## src/rtl/regfile_write_arbiter.sv

```systemverilog
// rtl/regfile_write_arbiter.sv - round-robin arbiter sharing the regfile write port; ARB_FIXED_PRIORITY_EN selects fixed priority
module regfile_write_arbiter #(
  parameter int NUM_REQ = 4,
  parameter int ADDR_W  = 5,
  parameter int DATA_W  = 32
) (
  input  logic                      clk,
  input  logic                      reset,
  input  logic                      hold,
  input  logic [NUM_REQ-1:0]        req,
  input  logic [NUM_REQ*ADDR_W-1:0] req_addr,
  input  logic [NUM_REQ*DATA_W-1:0] req_data,
  output logic [NUM_REQ-1:0]        grant,
  output logic                      rf_we,
  output logic [ADDR_W-1:0]         rf_waddr,
  output logic [DATA_W-1:0]         rf_wdata,
  output logic                      drop
);

  localparam int PTR_W = (NUM_REQ > 1) ? $clog2(NUM_REQ) : 1;

  typedef enum logic {IDLE = 1'b0, WRITE = 1'b1} state_t;

  state_t             state, state_nxt;
  logic [PTR_W-1:0]   ptr;
  logic [PTR_W-1:0]   win;
  logic               found;
  logic               accept;
  logic [ADDR_W-1:0]  sel_addr;
  logic [DATA_W-1:0]  sel_data;

  logic [NUM_REQ-1:0] grant_nxt;
  logic               we_nxt;
  logic               drop_nxt;
  logic [ADDR_W-1:0]  waddr_nxt;
  logic [DATA_W-1:0]  wdata_nxt;

  // Winner search: first requesting line starting at ptr, wrapping mod NUM_REQ
  always_comb begin
    int idx;
    found = 1'b0;
    win   = '0;
    idx   = 0;
    for (int k = 0; k < NUM_REQ; k++) begin
      idx = int'(ptr) + k;
      if (idx >= NUM_REQ) idx = idx - NUM_REQ;
      if (!found && req[idx[PTR_W-1:0]]) begin
        found = 1'b1;
        win   = idx[PTR_W-1:0];
      end
    end
  end

  assign accept   = !hold && found;
  assign sel_addr = req_addr[win*ADDR_W +: ADDR_W];
  assign sel_data = req_data[win*DATA_W +: DATA_W];

`ifdef ARB_FIXED_PRIORITY_EN
  // Fixed priority: search always starts at line 0
  assign ptr = '0;
`else
  // Round-robin pointer: moves just past the winner on every accept, frozen otherwise
  always_ff @(posedge clk or posedge reset) begin
    if (reset) begin
      ptr <= '0;
    end else if (accept) begin
      ptr <= (int'(win) == NUM_REQ - 1) ? '0 : win + 1'b1;
    end
  end
`endif

  // State register
  always_ff @(posedge clk or posedge reset) begin
    if (reset) state <= IDLE;
    else       state <= state_nxt;
  end

  // Next state: WRITE whenever this edge accepts a request
  always_comb begin
    state_nxt = accept ? WRITE : IDLE;
  end

  // Output decode for the next cycle; address/data hold when nothing is accepted
  always_comb begin
    grant_nxt = '0;
    we_nxt    = 1'b0;
    drop_nxt  = 1'b0;
    waddr_nxt = rf_waddr;
    wdata_nxt = rf_wdata;
    if (accept) begin
      grant_nxt = NUM_REQ'(1) << win;
      we_nxt    = (sel_addr != '0);
      drop_nxt  = (sel_addr == '0);
      waddr_nxt = sel_addr;
      wdata_nxt = sel_data;
    end
  end

  // Registered outputs so rf_we comes straight from a flop and cannot glitch
  always_ff @(posedge clk or posedge reset) begin
    if (reset) begin
      grant    <= '0;
      rf_we    <= 1'b0;
      drop     <= 1'b0;
      rf_waddr <= '0;
      rf_wdata <= '0;
    end else begin
      grant    <= grant_nxt;
      rf_we    <= we_nxt;
      drop     <= drop_nxt;
      rf_waddr <= waddr_nxt;
      rf_wdata <= wdata_nxt;
    end
  end

endmodule
```

## config.mk

```make
export PLATFORM = ihp-sg13g2
export DESIGN_NAME = regfile_write_arbiter
export DESIGN_NICKNAME = d
export VERILOG_FILES = /design/src/rtl/regfile_write_arbiter.sv
export SDC_FILE = /design/constraint.sdc
export NUM_CORES = 1
export LEC_CHECK = 0
export BUFFER_PORTS_ARGS = -buffer_cell sg13g2_buf_2
export CAP_MARGIN = 10
export CORE_MARGIN = 25
export CORE_UTILIZATION = 45
export CTS_CLUSTER_DIAMETER = 60
export DETAILED_ROUTE_END_ITERATION = 10
export PLACE_DENSITY = 0.83
export REMOVE_ABC_BUFFERS = 1
export SYNTH_ARGS = -nofsm -noshare
export SYNTH_HDL_FRONTEND = slang
export SYNTH_SLANG_ARGS = --single-unit
```

## constraint.sdc

```tcl
create_clock -name clk -period 1.9 [get_ports clk]
set_clock_uncertainty 0.2 [all_clocks]
set_input_delay 0.285 -clock clk [delete_from_list [all_inputs] [get_ports clk]]
set_output_delay 0.285 -clock clk [all_outputs]
set_load 0.01 [all_outputs]
```

=== Word level (Yosys, flattened, before mapping) ===
Cells that the tools add are included.

* Register bits: 45
* Output and inout bits: 43
* Logic and storage cells: 61

* $add $sub $neg: 8
* Multipliers: 1
* Magnitude comparators: 8
* Equal/unequal tests: 1
* Shift-type cells: 3
* Mux-type cells: 24
* Reduce and logical (&&, ||, !) cells: 10

{| class="wikitable"
|+ Operators by type and width
! operator !! count
|-
| $shiftx A128 B8 Y32 || 1
|-
| $shiftx A20 B6 Y5 || 1
|-
| $mux W2 || 9
|-
| $lt A2 B3 Y1 const B || 4
|-
| $mux W1 || 10
|-
| $ge A3 B3 Y1 const B || 3
|-
| $bmux W1 S2 || 4
|-
| $sub A2 B1 Y2 const B || 4
|-
| $add A2 B2 Y3 const B || 2
|-
| $logic_not A5 Y1 || 1
|-
| $mul A2 B3 Y5 const B || 1
|-
| $reduce_bool A5 Y1 || 1
|-
| $logic_and A1 B1 Y1 || 4
|-
| $logic_not A1 Y1 || 4
|-
| $mux W4 || 1
|-
| $shl A1 B2 Y4 const A || 1
|-
| $add A2 B1 Y3 const B || 1
|-
| $ge A2 B3 Y1 const B || 1
|-
| $add A2 B1 Y2 const B || 1
|-
| $eq A2 B1 Y1 const B || 1
|}

=== Longest topological paths before layout ===
Gate-level depths: netlist of the first run.

* Depth after elaboration: 18
* Mapped depth: 8
* Depth with buffers taken out: 6

=== Worst setup path after synthesis of the first run ===
No wires, ideal clock.

* Path type: input to register
* From: in req[0]
* To: reg drop
* Library setup time: 118 ps
* Arrival: 1246 ps
* Required time: 1582 ps
* Setup slack: 336 ps
* Stages on the path: 8
* Cells stage by stage: nor2b_2 or3_1 a21oi_1 buf_8 buf_8 mux4_1 nor4_2 and3_1

* Word-level cells in the longest chain between the ends: 16

{| class="wikitable"
|+ Ends and longest elaborated chain
! item !! RTL line !! source
|-
| start: declaration || 10 || <nowiki>input logic [NUM_REQ-1:0] req,</nowiki>
|-
| $bmux W1 S2 || 47 || <nowiki>if (!found && req[idx[PTR_W-1:0]]) begin</nowiki>
|-
| $mux W1 (not written as such) || 47 ||
|-
| $mux W1 || 47 ||
|-
| $logic_not A1 Y1 || 47 ||
|-
| $logic_and A1 B1 Y1 || 47 ||
|-
| $mux W1 || 47 ||
|-
| $logic_not A1 Y1 || 47 ||
|-
| $logic_and A1 B1 Y1 || 47 ||
|-
| $mux W1 || 47 ||
|-
| $logic_not A1 Y1 || 47 ||
|-
| $logic_and A1 B1 Y1 || 47 ||
|-
| $mux W2 || 47 ||
|-
| $mul A2 B3 Y5 || 55 || <nowiki>assign sel_addr = req_addr[win*ADDR_W +: ADDR_W];</nowiki>
|-
| $shiftx A20 B6 Y5 || 55 ||
|-
| $logic_not A5 Y1 || 93 || <nowiki>drop_nxt = (sel_addr == '0);</nowiki>
|-
| $mux W1 (*) || 90 || <nowiki>if (accept) begin</nowiki>
|-
| via drop_nxt || 34 || <nowiki>logic drop_nxt;</nowiki>
|-
| end signal: assignment || 110 || <nowiki>drop <= drop_nxt;</nowiki>
|-
| end: declaration || 17 || <nowiki>output logic drop</nowiki>
|}

The timed path passes the listed nets; every way through them passes the cells marked *. The select of a mux whose other input is x is not followed.
A chain may end at the register's enable or synchronous reset.

=== Worst setup path in the final report of the first run ===
* From: reg ptr[0]
* To: reg rf_wdata[27]

* Word-level cells in the longest chain between the ends: 15

{| class="wikitable"
|+ Ends and longest elaborated chain
! item !! RTL line !! source
|-
| start: declaration || 25 || <nowiki>logic [PTR_W-1:0] ptr;</nowiki>
|-
| start signal: assignment || 67 || <nowiki>ptr <= (int'(win) == NUM_REQ - 1) ? '0 : win + 1'b1;</nowiki>
|-
| branches (longest 15 deep; another with $add A2 B1 Y3) || - ||
|-
| end signal: assignment || 112 || <nowiki>rf_wdata <= wdata_nxt;</nowiki>
|-
| end: declaration || 16 || <nowiki>output logic [DATA_W-1:0] rf_wdata,</nowiki>
|}

Parallel ways; which one is timed is not known. The select of a mux whose other input is x is not followed.

==> qor.csv, run 1 <==
metric;value;unit
drive_above_1_share;56.2;%
cts_tree;done;
grt_max_degree;9;
initial_core_util;46.2;%
period_needed;1.73;ns
rsz0062_at_grt;false;
power.density;607;nW/um^2
post-cts-setup-buffers;0;
path_buf_inv;2;
area_delta_synth_final;40.7;%
die_y;154;um
setup_viol;0;
period_share;90.9;%
viasPerCell;5.53;
drc;0;
synth_top_cell_area_share;45.3;%
maxCapViolations;0;
syn_area;4860;um^2
cp_common_cell;buf_1;
grt_overflow;0;
worstMarginPinSlew;0.373;ns
slew_violations;0;
num_vias;2173;
fin_cells;393;
grt_pass1_vias;2456;
timing.setup.critical_path_class;reg -> reg;
finalNetCount;547;
num_tap_cells;0;
cp.arrival;1.63;ns
coreArea;10500;um^2
io-pin-count;198;
min_path_type;in -> reg;
cts_resized;0;
finalHoldViolCount;0;
die_w;154;um
yosysWarnings;1;
setup_tns;0;ns
finalPower;4.15;mW
cts_hold_buf;0;
fillers;487;
clock_sinks;45;
crit_path_cell_trace;nor2b_2 -> or2_1 -> a21oi_2 -> buf_1 -> buf_1 -> mux4_1 -> mux2_1;
cp_top_family;buffers and inverters;
layout_common_cells;buf_2 (201), dfrbpq_1 (45), mux4_1 (37);
dp_slack;-0.0432;ns
seq_area;2200;um^2
synth_top_cell_by_area;dfrbpq_1;
antenna_cells;0;
antenna_found_initial;0;
layout_commonest_cell;buf_2;
startpoint_type;flip-flop;
ys_ff_latch;45;
place.gp.congestion;0.623;
dieArea;23700;um^2
grt_use_total;7.76;%
clkTransAtPathRegs;0.04;ns
status;finished clean;
synthCells;166;
vdd.ir_drop.worst;0.00728;V
drt-pass1-iter-count;4;
ant_nets;0;
worst_path_largest_cell_delay;0.27;ns
cts-buffers-inserted;9;
syn_area_per_cell;29.3;um^2
crit_fanout;8;
required;1.81;ns
std_cell_rows;27;
multi_input_area;2370;um^2
synth_area_leaders;dfrbpq_1 (45%), mux4_1 (29%), mux2_1 (13%);
root_buffer;buf_4;
clk_path_buf_depth;2;
utilization;65.0;%
routed_wl;14000;um
place_inst;381;
drv_fanout;0;
clock.fmax;0.579;GHz
htreeDepth;3;
r2r_slack;0.17;ns
ys_types;23;
hpwlAfterDp;12300;um
leakagePower;288;nW
wl_per_cell;35.7;um
slew_headroom;85.1;%
crit_slowest_cell;buf_1;
seq_area_frac_synth;45.3;%
clkLatencyLatePin;0.22;ns
cp-end-kind;flip-flop;
portBuffers;197;
grt_pass1_wl;19600;um
initialDrtViolationCount;95;
fin_ws;0.172;ns
-- power by group --
group          total [mW]  internal [mW]  switching, mW
Combinational        1.81           1.15          0.669
Clock               0.376          0.179          0.197
Sequential           1.96           1.83          0.136
-- final cells by class --
type | instances | share of cell area, %
inverter | 5 | 0.398
clock buffer | 9 | 1.91
timing repair buffer | 229 | 30.6
multi-input combinational | 102 | 34.6
sequential | 45 | 32.2
clock inverter | 3 | 0.239
-- path summary, 6_finish.rpt --
kind,endpoint,start,cells past startpoint
setup / recovery,rf_wdata[27],ptr[0],7
hold / removal,rf_we,hold,3
setup reg to reg,rf_wdata[27],ptr[0],7
hold reg to reg,rf_waddr[1],rf_waddr[1],1
max in group asynchronous,rf_wdata[12],reset,4
min in group asynchronous,ptr[1],reset,2
-- metrics by stage --
step                      area [um^2]  hold slack (ns)
after floorplan                  4600            0.108
after global placement           6700            0.108
after detailed placement         6700            0.109
after CTS                        6840           0.0681
after global routing             6840           0.0688
final                            6840           0.0802
-- cells in the mapped netlist --
cell / n
a21oi_1: 4
buf_4: 2
nand2_1: 2
nand3_1: 1
inv_1: 5
nor3_1: 2
nor2_1: 6
nand2b_1: 2
nor4_1: 1
and3_1: 1
or2_1: 2
a221oi_1: 1
or3_1: 1
dfrbpq_1: 45
a21oi_2: 1
mux4_1: 37
nor2b_2: 2
buf_1: 3
mux2_1: 36
mux2_2: 1
nor4_2: 1
buf_8: 9
xnor2_1: 1
-- layer usage --
layer | global-route usage [%] | wire length [um] | vias up
Metal5 | 0 | 0 | -
Metal3 | 13.0 | 6640 | 10
Metal2 | 18.6 | 7290 | 978
Metal1 | - | - | 1185
Metal4 | 0 | 100 | 0
-- worst reg2reg max path: stages, from the launching register on --
cell and delay [ns]:
dfrbpq_1 0.22, nor2b_2 0.05, or2_1 0.11, a21oi_2 0.22, buf_1 0.25, buf_1 0.27
mux4_1 0.19, mux2_1 0.12
-- state kept, by name (all words and copies together), names as in the netlist --
register / cells
rf_we: 1
ptr: 2
grant: 4
rf_waddr: 5
drop: 1
rf_wdata: 32
-- logic make-up (layout without fill, tap and decap cells) --
group	Yosys count	after routing	synth area share [%]
AOI/OAI and AO/OA	6	6	1.34
buffers and inverters	19	246	5.97
xor gates and xnor gates	1	1	0.299
muxes	74	74	42.8
and+or+nand+nor	21	21	4.22
DFF	45	45	45.3
No activity file was read; power rests on OpenSTA's default activity.
==> inputs of run 2 (changes only) <==
Settings changed: ABC_AREA from default to 1, PLACE_DENSITY 0.83 to 0.82, SLEW_MARGIN from default to 20.
==> qor.csv, run 2 <==
metric;value;unit;change
htreeDepth;3;;unchanged
crit_path_cell_trace;buf_8 -> xnor2_1 -> nor2_2 -> nor2_2 -> nand3_1 -> nand3_1 -> buf_4 -> nor2_2 -> buf_8 -> buf_2 -> a221oi_1 -> a21oi_1;;
utilization;70.4;%;+5.5 points
cts-buffers-inserted;9;;unchanged
place_inst;592;;+55%
period_share;99.5;%;+8.6 points
io-pin-count;198;;unchanged
rsz0062_at_grt;true;;
drc;0;;unchanged
synth_commonest_cells;nand2_1 (70), a21oi_1 (49), dfrbpq_1 (45);;
ys_ff_latch;45;;unchanged
place.gp.congestion;0.599;;-3.8%
cts_tree;done;;
antenna_found_initial;0;;unchanged
worst_path_largest_cell_delay;0.25;ns;-0.02 ns
seq_area;2210;um^2;about the same
drt-pass1-iter-count;5;;+1
synth_top_cell_by_area;dfrbpq_1;;
fillers;564;;+16%
layout_commonest_cell;buf_2;;
clock_sinks;45;;unchanged
max_flop_register;rf_wdata;;
finalNetCount;765;;+40%
portBuffers;197;;unchanged
worstMarginPinSlew;0.246;ns;-0.127 ns
required;1.80;ns;about the same
num_tap_cells;0;;unchanged
synth_top_cell_area_share;43.3;%;-2.0 points
period_needed;1.89;ns;+0.163 ns
hpwlAfterDp;15600;um;+26%
wl_per_cell;29.8;um;-17%
clkTransAtPathRegs;0.05;ns;about the same
layout_common_cells;buf_2 (207), nand2_1 (65), a21oi_1 (47);;
die_y;156;um;+1.6%
syn_area;5090;um^2;+4.7%
cp_common_cell;nor2_2;;
dieArea;24400;um^2;+3.1%
fin_cells;611;;+55%
setup_viol;0;;unchanged
num_vias;3513;;+62%
seq_area_frac_synth;43.3;%;-2.0 points
reg.largest.list;rf_wdata: 32 flops, rf_waddr: 5 flops, grant: 4 flops;;
synth_area_leaders;dfrbpq_1 (43%), nand2_1 (10%), a22oi_1 (9.0%);;
finalHoldViolCount;0;;unchanged
synthCells;364;;+120%
clk_path_buf_depth;2;;unchanged
std_cell_rows;27;;unchanged
grt_max_degree;9;;unchanged
synth_most_common_cell;nand2_1;;
setup_tns;0;ns;unchanged
coreArea;10800;um^2;+2.3%
ys_types;23;;unchanged
crit_fanout;8;;unchanged
routed_wl;18200;um;+30%
clock.fmax;0.529;GHz;-8.6%
antenna_cells;0;;unchanged
slew_violations;0;;unchanged
cp-end-kind;flip-flop;;
slew_headroom;90.2;%;+5.1 points
initialDrtViolationCount;242;;+150%
grt_overflow;0;;unchanged
timing.setup.critical_path_class;reg -> reg;;
ant_nets;0;;unchanged
maxCapViolations;0;;unchanged
largest_reg_flops;32;;unchanged
status;finished clean;;
die_w;156;um;+1.6%
startpoint_type;flip-flop;;
clkLatencyLatePin;0.22;ns;about the same
cts_hold_buf;0;;unchanged
yosysWarnings;1;;unchanged
syn_area_per_cell;14.0;um^2;-52%
cp.arrival;1.79;ns;+0.16 ns
area_delta_synth_final;49.2;%;
initial_core_util;47.2;%;+1.1 points
root_buffer;buf_4;;
grt_pass1_wl;25700;um;+31%
grt_pass1_vias;3448;;+40%
fin_ws;0.00945;ns;-0.163 ns
synth_ff_type;dfrbpq_1;;
drv_fanout;0;;unchanged
dp_slack;-0.0493;ns;-0.00612 ns
min_path_type;in -> reg;;
multi_input_area;2600;um^2;+10%
viasPerCell;5.75;;+4.0%
drive_above_1_share;43.2;%;-13 points
crit_slowest_cell;dfrbpq_2;;
grt_use_total;9.67;%;+1.9 points
## run 2: metal layers
metal | track usage, % | routed length, um | vias to the layer above
Metal1 | - | - | 1797
Metal2 | 26.5 | 10200 | 1575
Metal3 | 13.5 | 6960 | 141
Metal4 | 0.283 | 1040 | 0
Metal5 | 0 | 0 | -
## run 2: cells by family after synthesis
kind of cell / Yosys count / synth area share (%)
AOI/OAI and AO/OA: 104 / 21.2
and+or+nand+nor: 175 / 27.7
xor gates and xnor gates: 2 / 0.571
buffers and inverters: 37 / 6.88
muxes: 1 / 0.357
DFF: 45 / 43.3
## run 2: area by class of cell
class                      count  area share, %
clock inverter                 3          0.215
timing repair buffer         258           33.6
clock buffer                   9           1.72
multi-input combinational    282           34.3
inverter                      14           1.12
sequential                    45           29.1
## run 2: worst max-delay path: cells and delay by family, from the launching register on
kind                      cells  cell delay, ns
DFF                           1            0.25
AOI/OAI and AO/OA             2            0.28
xor gates and xnor gates      1            0.17
and+or+nand+nor               5            0.47
buffers and inverters         4            0.41
## run 2: worst paths after layout
kind                              startpoint            to  slack [ns]  depth (start not counted)
worst max-delay path                  ptr[0]  rf_wdata[19]       0.009                         12
worst min-delay path            req_data[99]   rf_wdata[3]        0.09                          3
worst max register to register        ptr[0]  rf_wdata[19]       0.009                         12
worst min register to register   rf_wdata[1]   rf_wdata[1]        0.10                          2
max in group asynchronous              reset   rf_waddr[3]        0.86                          4
min in group asynchronous              reset   rf_wdata[6]        0.18                          2
## run 2: per-stage QoR
| stage | cell area [um^2] | hold slack, ns |
|---|---|---|
| 6_report | 7590 | 0.0857 |
| 5_1_grt | 7590 | 0.0625 |
| 4_1_cts | 7280 | 0.0736 |
| 3_5_place_dp | 7130 | 0.0869 |
| 3_3_place_gp | 7130 | 0.0850 |
| 2_1_floorplan | 4820 | 0.101 |
## run 2: what timing repair did
action | 4_1_cts | 5_1_grt
hold endpoints to repair | 0 | 0
setup buffers | 0 | 7
setup endpoints to repair | 30 | 38
resized for setup | 2 | 50
pin swaps | 0 | 27
Power of run 2 is left out: the tool's default activity adds up to more than one toggle a clock period on the data nets, which glitch-free logic cannot reach.
==> inputs of run 3 (changes only) <==
Settings changed: ABC_AREA 1 to 0, PLACE_DENSITY 0.82 to 0.83, RECOVER_POWER from default to 100.
==> qor.csv, run 3 (synthesis gave the netlist of run 1 again) <==
metric;value;unit;change
cp_common_cell;buf_1;;
cp.arrival;1.63;ns;-0.16 ns
ant_nets;0;;unchanged
finalHoldViolCount;0;;unchanged
min_path_type;in -> reg;;
period_share;90.8;%;-8.7 points
period_needed;1.73;ns;-0.165 ns
cp-end-kind;flip-flop;;
cp-startpoint;ptr[0];;
clk_path_buf_depth;2;;unchanged
clock.fmax;0.580;GHz;+9.6%
leakagePower;287;nW;
grt_overflow;0;;unchanged
required;1.81;ns;about the same
place_inst;381;;-36%
die_y;154;um;-1.5%
drive_above_1_share;43.5;%;+0.30 points
grt_pass1_wl;19600;um;-24%
fillers;512;;-9.2%
coreArea;10500;um^2;-2.3%
path_buf_inv;2;;-2
clock_sinks;45;;unchanged
crit_slowest_cell;buf_1;;
status;finished clean;;
reg.largest.list;rf_wdata: 32 flops, rf_waddr: 5 flops, grant: 4 flops;;
dp_slack;-0.0432;ns;+0.00612 ns
cts-buffers-inserted;9;;unchanged
hpwlAfterDp;12300;um;-21%
area_delta_synth_final;38.5;%;
rsz0062_at_grt;false;;
finalNetCount;547;;-28%
num_vias;2201;;-37%
antenna_found_initial;0;;unchanged
initialDrtViolationCount;79;;-67%
grt_use_total;7.76;%;-1.9 points
place_area;6700;um^2;-6.1%
post-cts-setup-buffers;0;;unchanged
drv_fanout;0;;unchanged
startpoint_type;flip-flop;;
crit_path_cell_trace;nor2b_1 -> or2_1 -> a21oi_2 -> buf_1 -> buf_1 -> mux4_1 -> mux2_1;;
viasPerCell;5.60;;-2.6%
io-pin-count;198;;unchanged
num_tap_cells;0;;unchanged
htreeDepth;3;;unchanged
worstMarginPinSlew;0.364;ns;+0.118 ns
reg2reg_from;ptr[0];;
timing.setup.critical_path_class;reg -> reg;;
drt-pass1-iter-count;4;;-1
largest_reg_flops;32;;unchanged
layout_commonest_cell;buf_2;;
grt_max_degree;9;;unchanged
cts_resized;0;;-2
fin_ws;0.175;ns;+0.165 ns
initial_core_util;46.2;%;-1.1 points
slew_violations;0;;unchanged
min_from;hold;;
setup_viol;0;;unchanged
layout_common_cells;buf_2 (154), buf_1 (70), dfrbpq_1 (45);;
power.density;602;nW/um^2;
grt_pass1_vias;2456;;-29%
vdd.ir_drop.worst;0.00748;V;
crit_fanout;8;;unchanged
dieArea;23700;um^2;-3.0%
design_area;6740;um^2;-11%
finalPower;4.06;mW;
worst_path_largest_cell_delay;0.27;ns;+0.02 ns
cts_tree;done;;
routed_wl;14000;um;-23%
maxCapViolations;0;;unchanged
drc;0;;unchanged
clkTransAtPathRegs;0.04;ns;about the same
cp_top_family;buffers and inverters;;
antenna_cells;0;;unchanged
slew_headroom;85.5;%;-4.7 points
die_w;154;um;-1.5%
std_cell_rows;27;;unchanged
max_flop_register;rf_wdata;;
fin_cells;393;;-36%
clkLatencyLatePin;0.22;ns;about the same
portBuffers;197;;unchanged
place.gp.congestion;0.623;;+3.9%
wl_per_cell;35.6;um;+20%
root_buffer;buf_4;;
cts_hold_buf;0;;unchanged
## run 3: cell count changes in the layout (fill, tap and decap cells not counted), sizes merged, moves of 9 or more
cell	previous run	this run
nand3	13	1
inv	17	8
nand2b	24	2
mux2	1	37
mux4	0	37
a22oi	42	0
a221oi	11	1
nor2	39	6
nor2b	20	2
a21oi	49	5
nand2	73	2
buf	267	238
## run 3: worst paths after layout
check / endpoint / slack, ns / cells past startpoint
setup / recovery: rf_wdata[27] / 0.17 / 7
setup reg to reg: rf_wdata[27] / 0.17 / 7
hold / removal: rf_we / 0.08 / 3
min in group asynchronous: ptr[1] / 0.22 / 2
hold reg to reg: rf_waddr[1] / 0.12 / 1
max in group asynchronous: rf_wdata[12] / 0.81 / 4
## run 3: per-stage QoR
stage                     setup TNS (ns)  util [%]  hold slack, ns
final                                  0      64.0          0.0779
after global routing                   0      64.0          0.0688
after CTS                              0      65.0          0.0681
after detailed placement          -0.209      63.6           0.109
after global placement                 0      63.6           0.108
after floorplan                   -79.78         -           0.108
## run 3: tightest hold or removal path, delay by kind of cell
family | cells | cell delay, ns
buf+inv | 1 | 0.06
compound gates | 1 | 0.04
simple gates | 1 | 0.09
## run 3: routing by layer
metal	track usage [%]	vias up	routed length [um]
Metal5	0	-	0
Metal1	-	1184	-
Metal3	13.0	12	6640
Metal2	18.6	1005	7260
Metal4	0	0	101
## run 3: layout make-up
type | count | area (um^2) | area share, %
clock inverters | 3 | 16.3 | 0.242
repair buffers | 229 | 2000 | 29.8
inverters | 5 | 27.2 | 0.404
clock buffers | 9 | 131 | 1.94
flip-flops and latches | 45 | 2200 | 32.7
multi-input cells | 102 | 2350 | 34.9
## run 3: power by group
group	switching [mW]	internal (mW)
Combinational	0.665	1.06
Sequential	0.131	1.83
Clock	0.197	0.179
Total	0.992	3.06
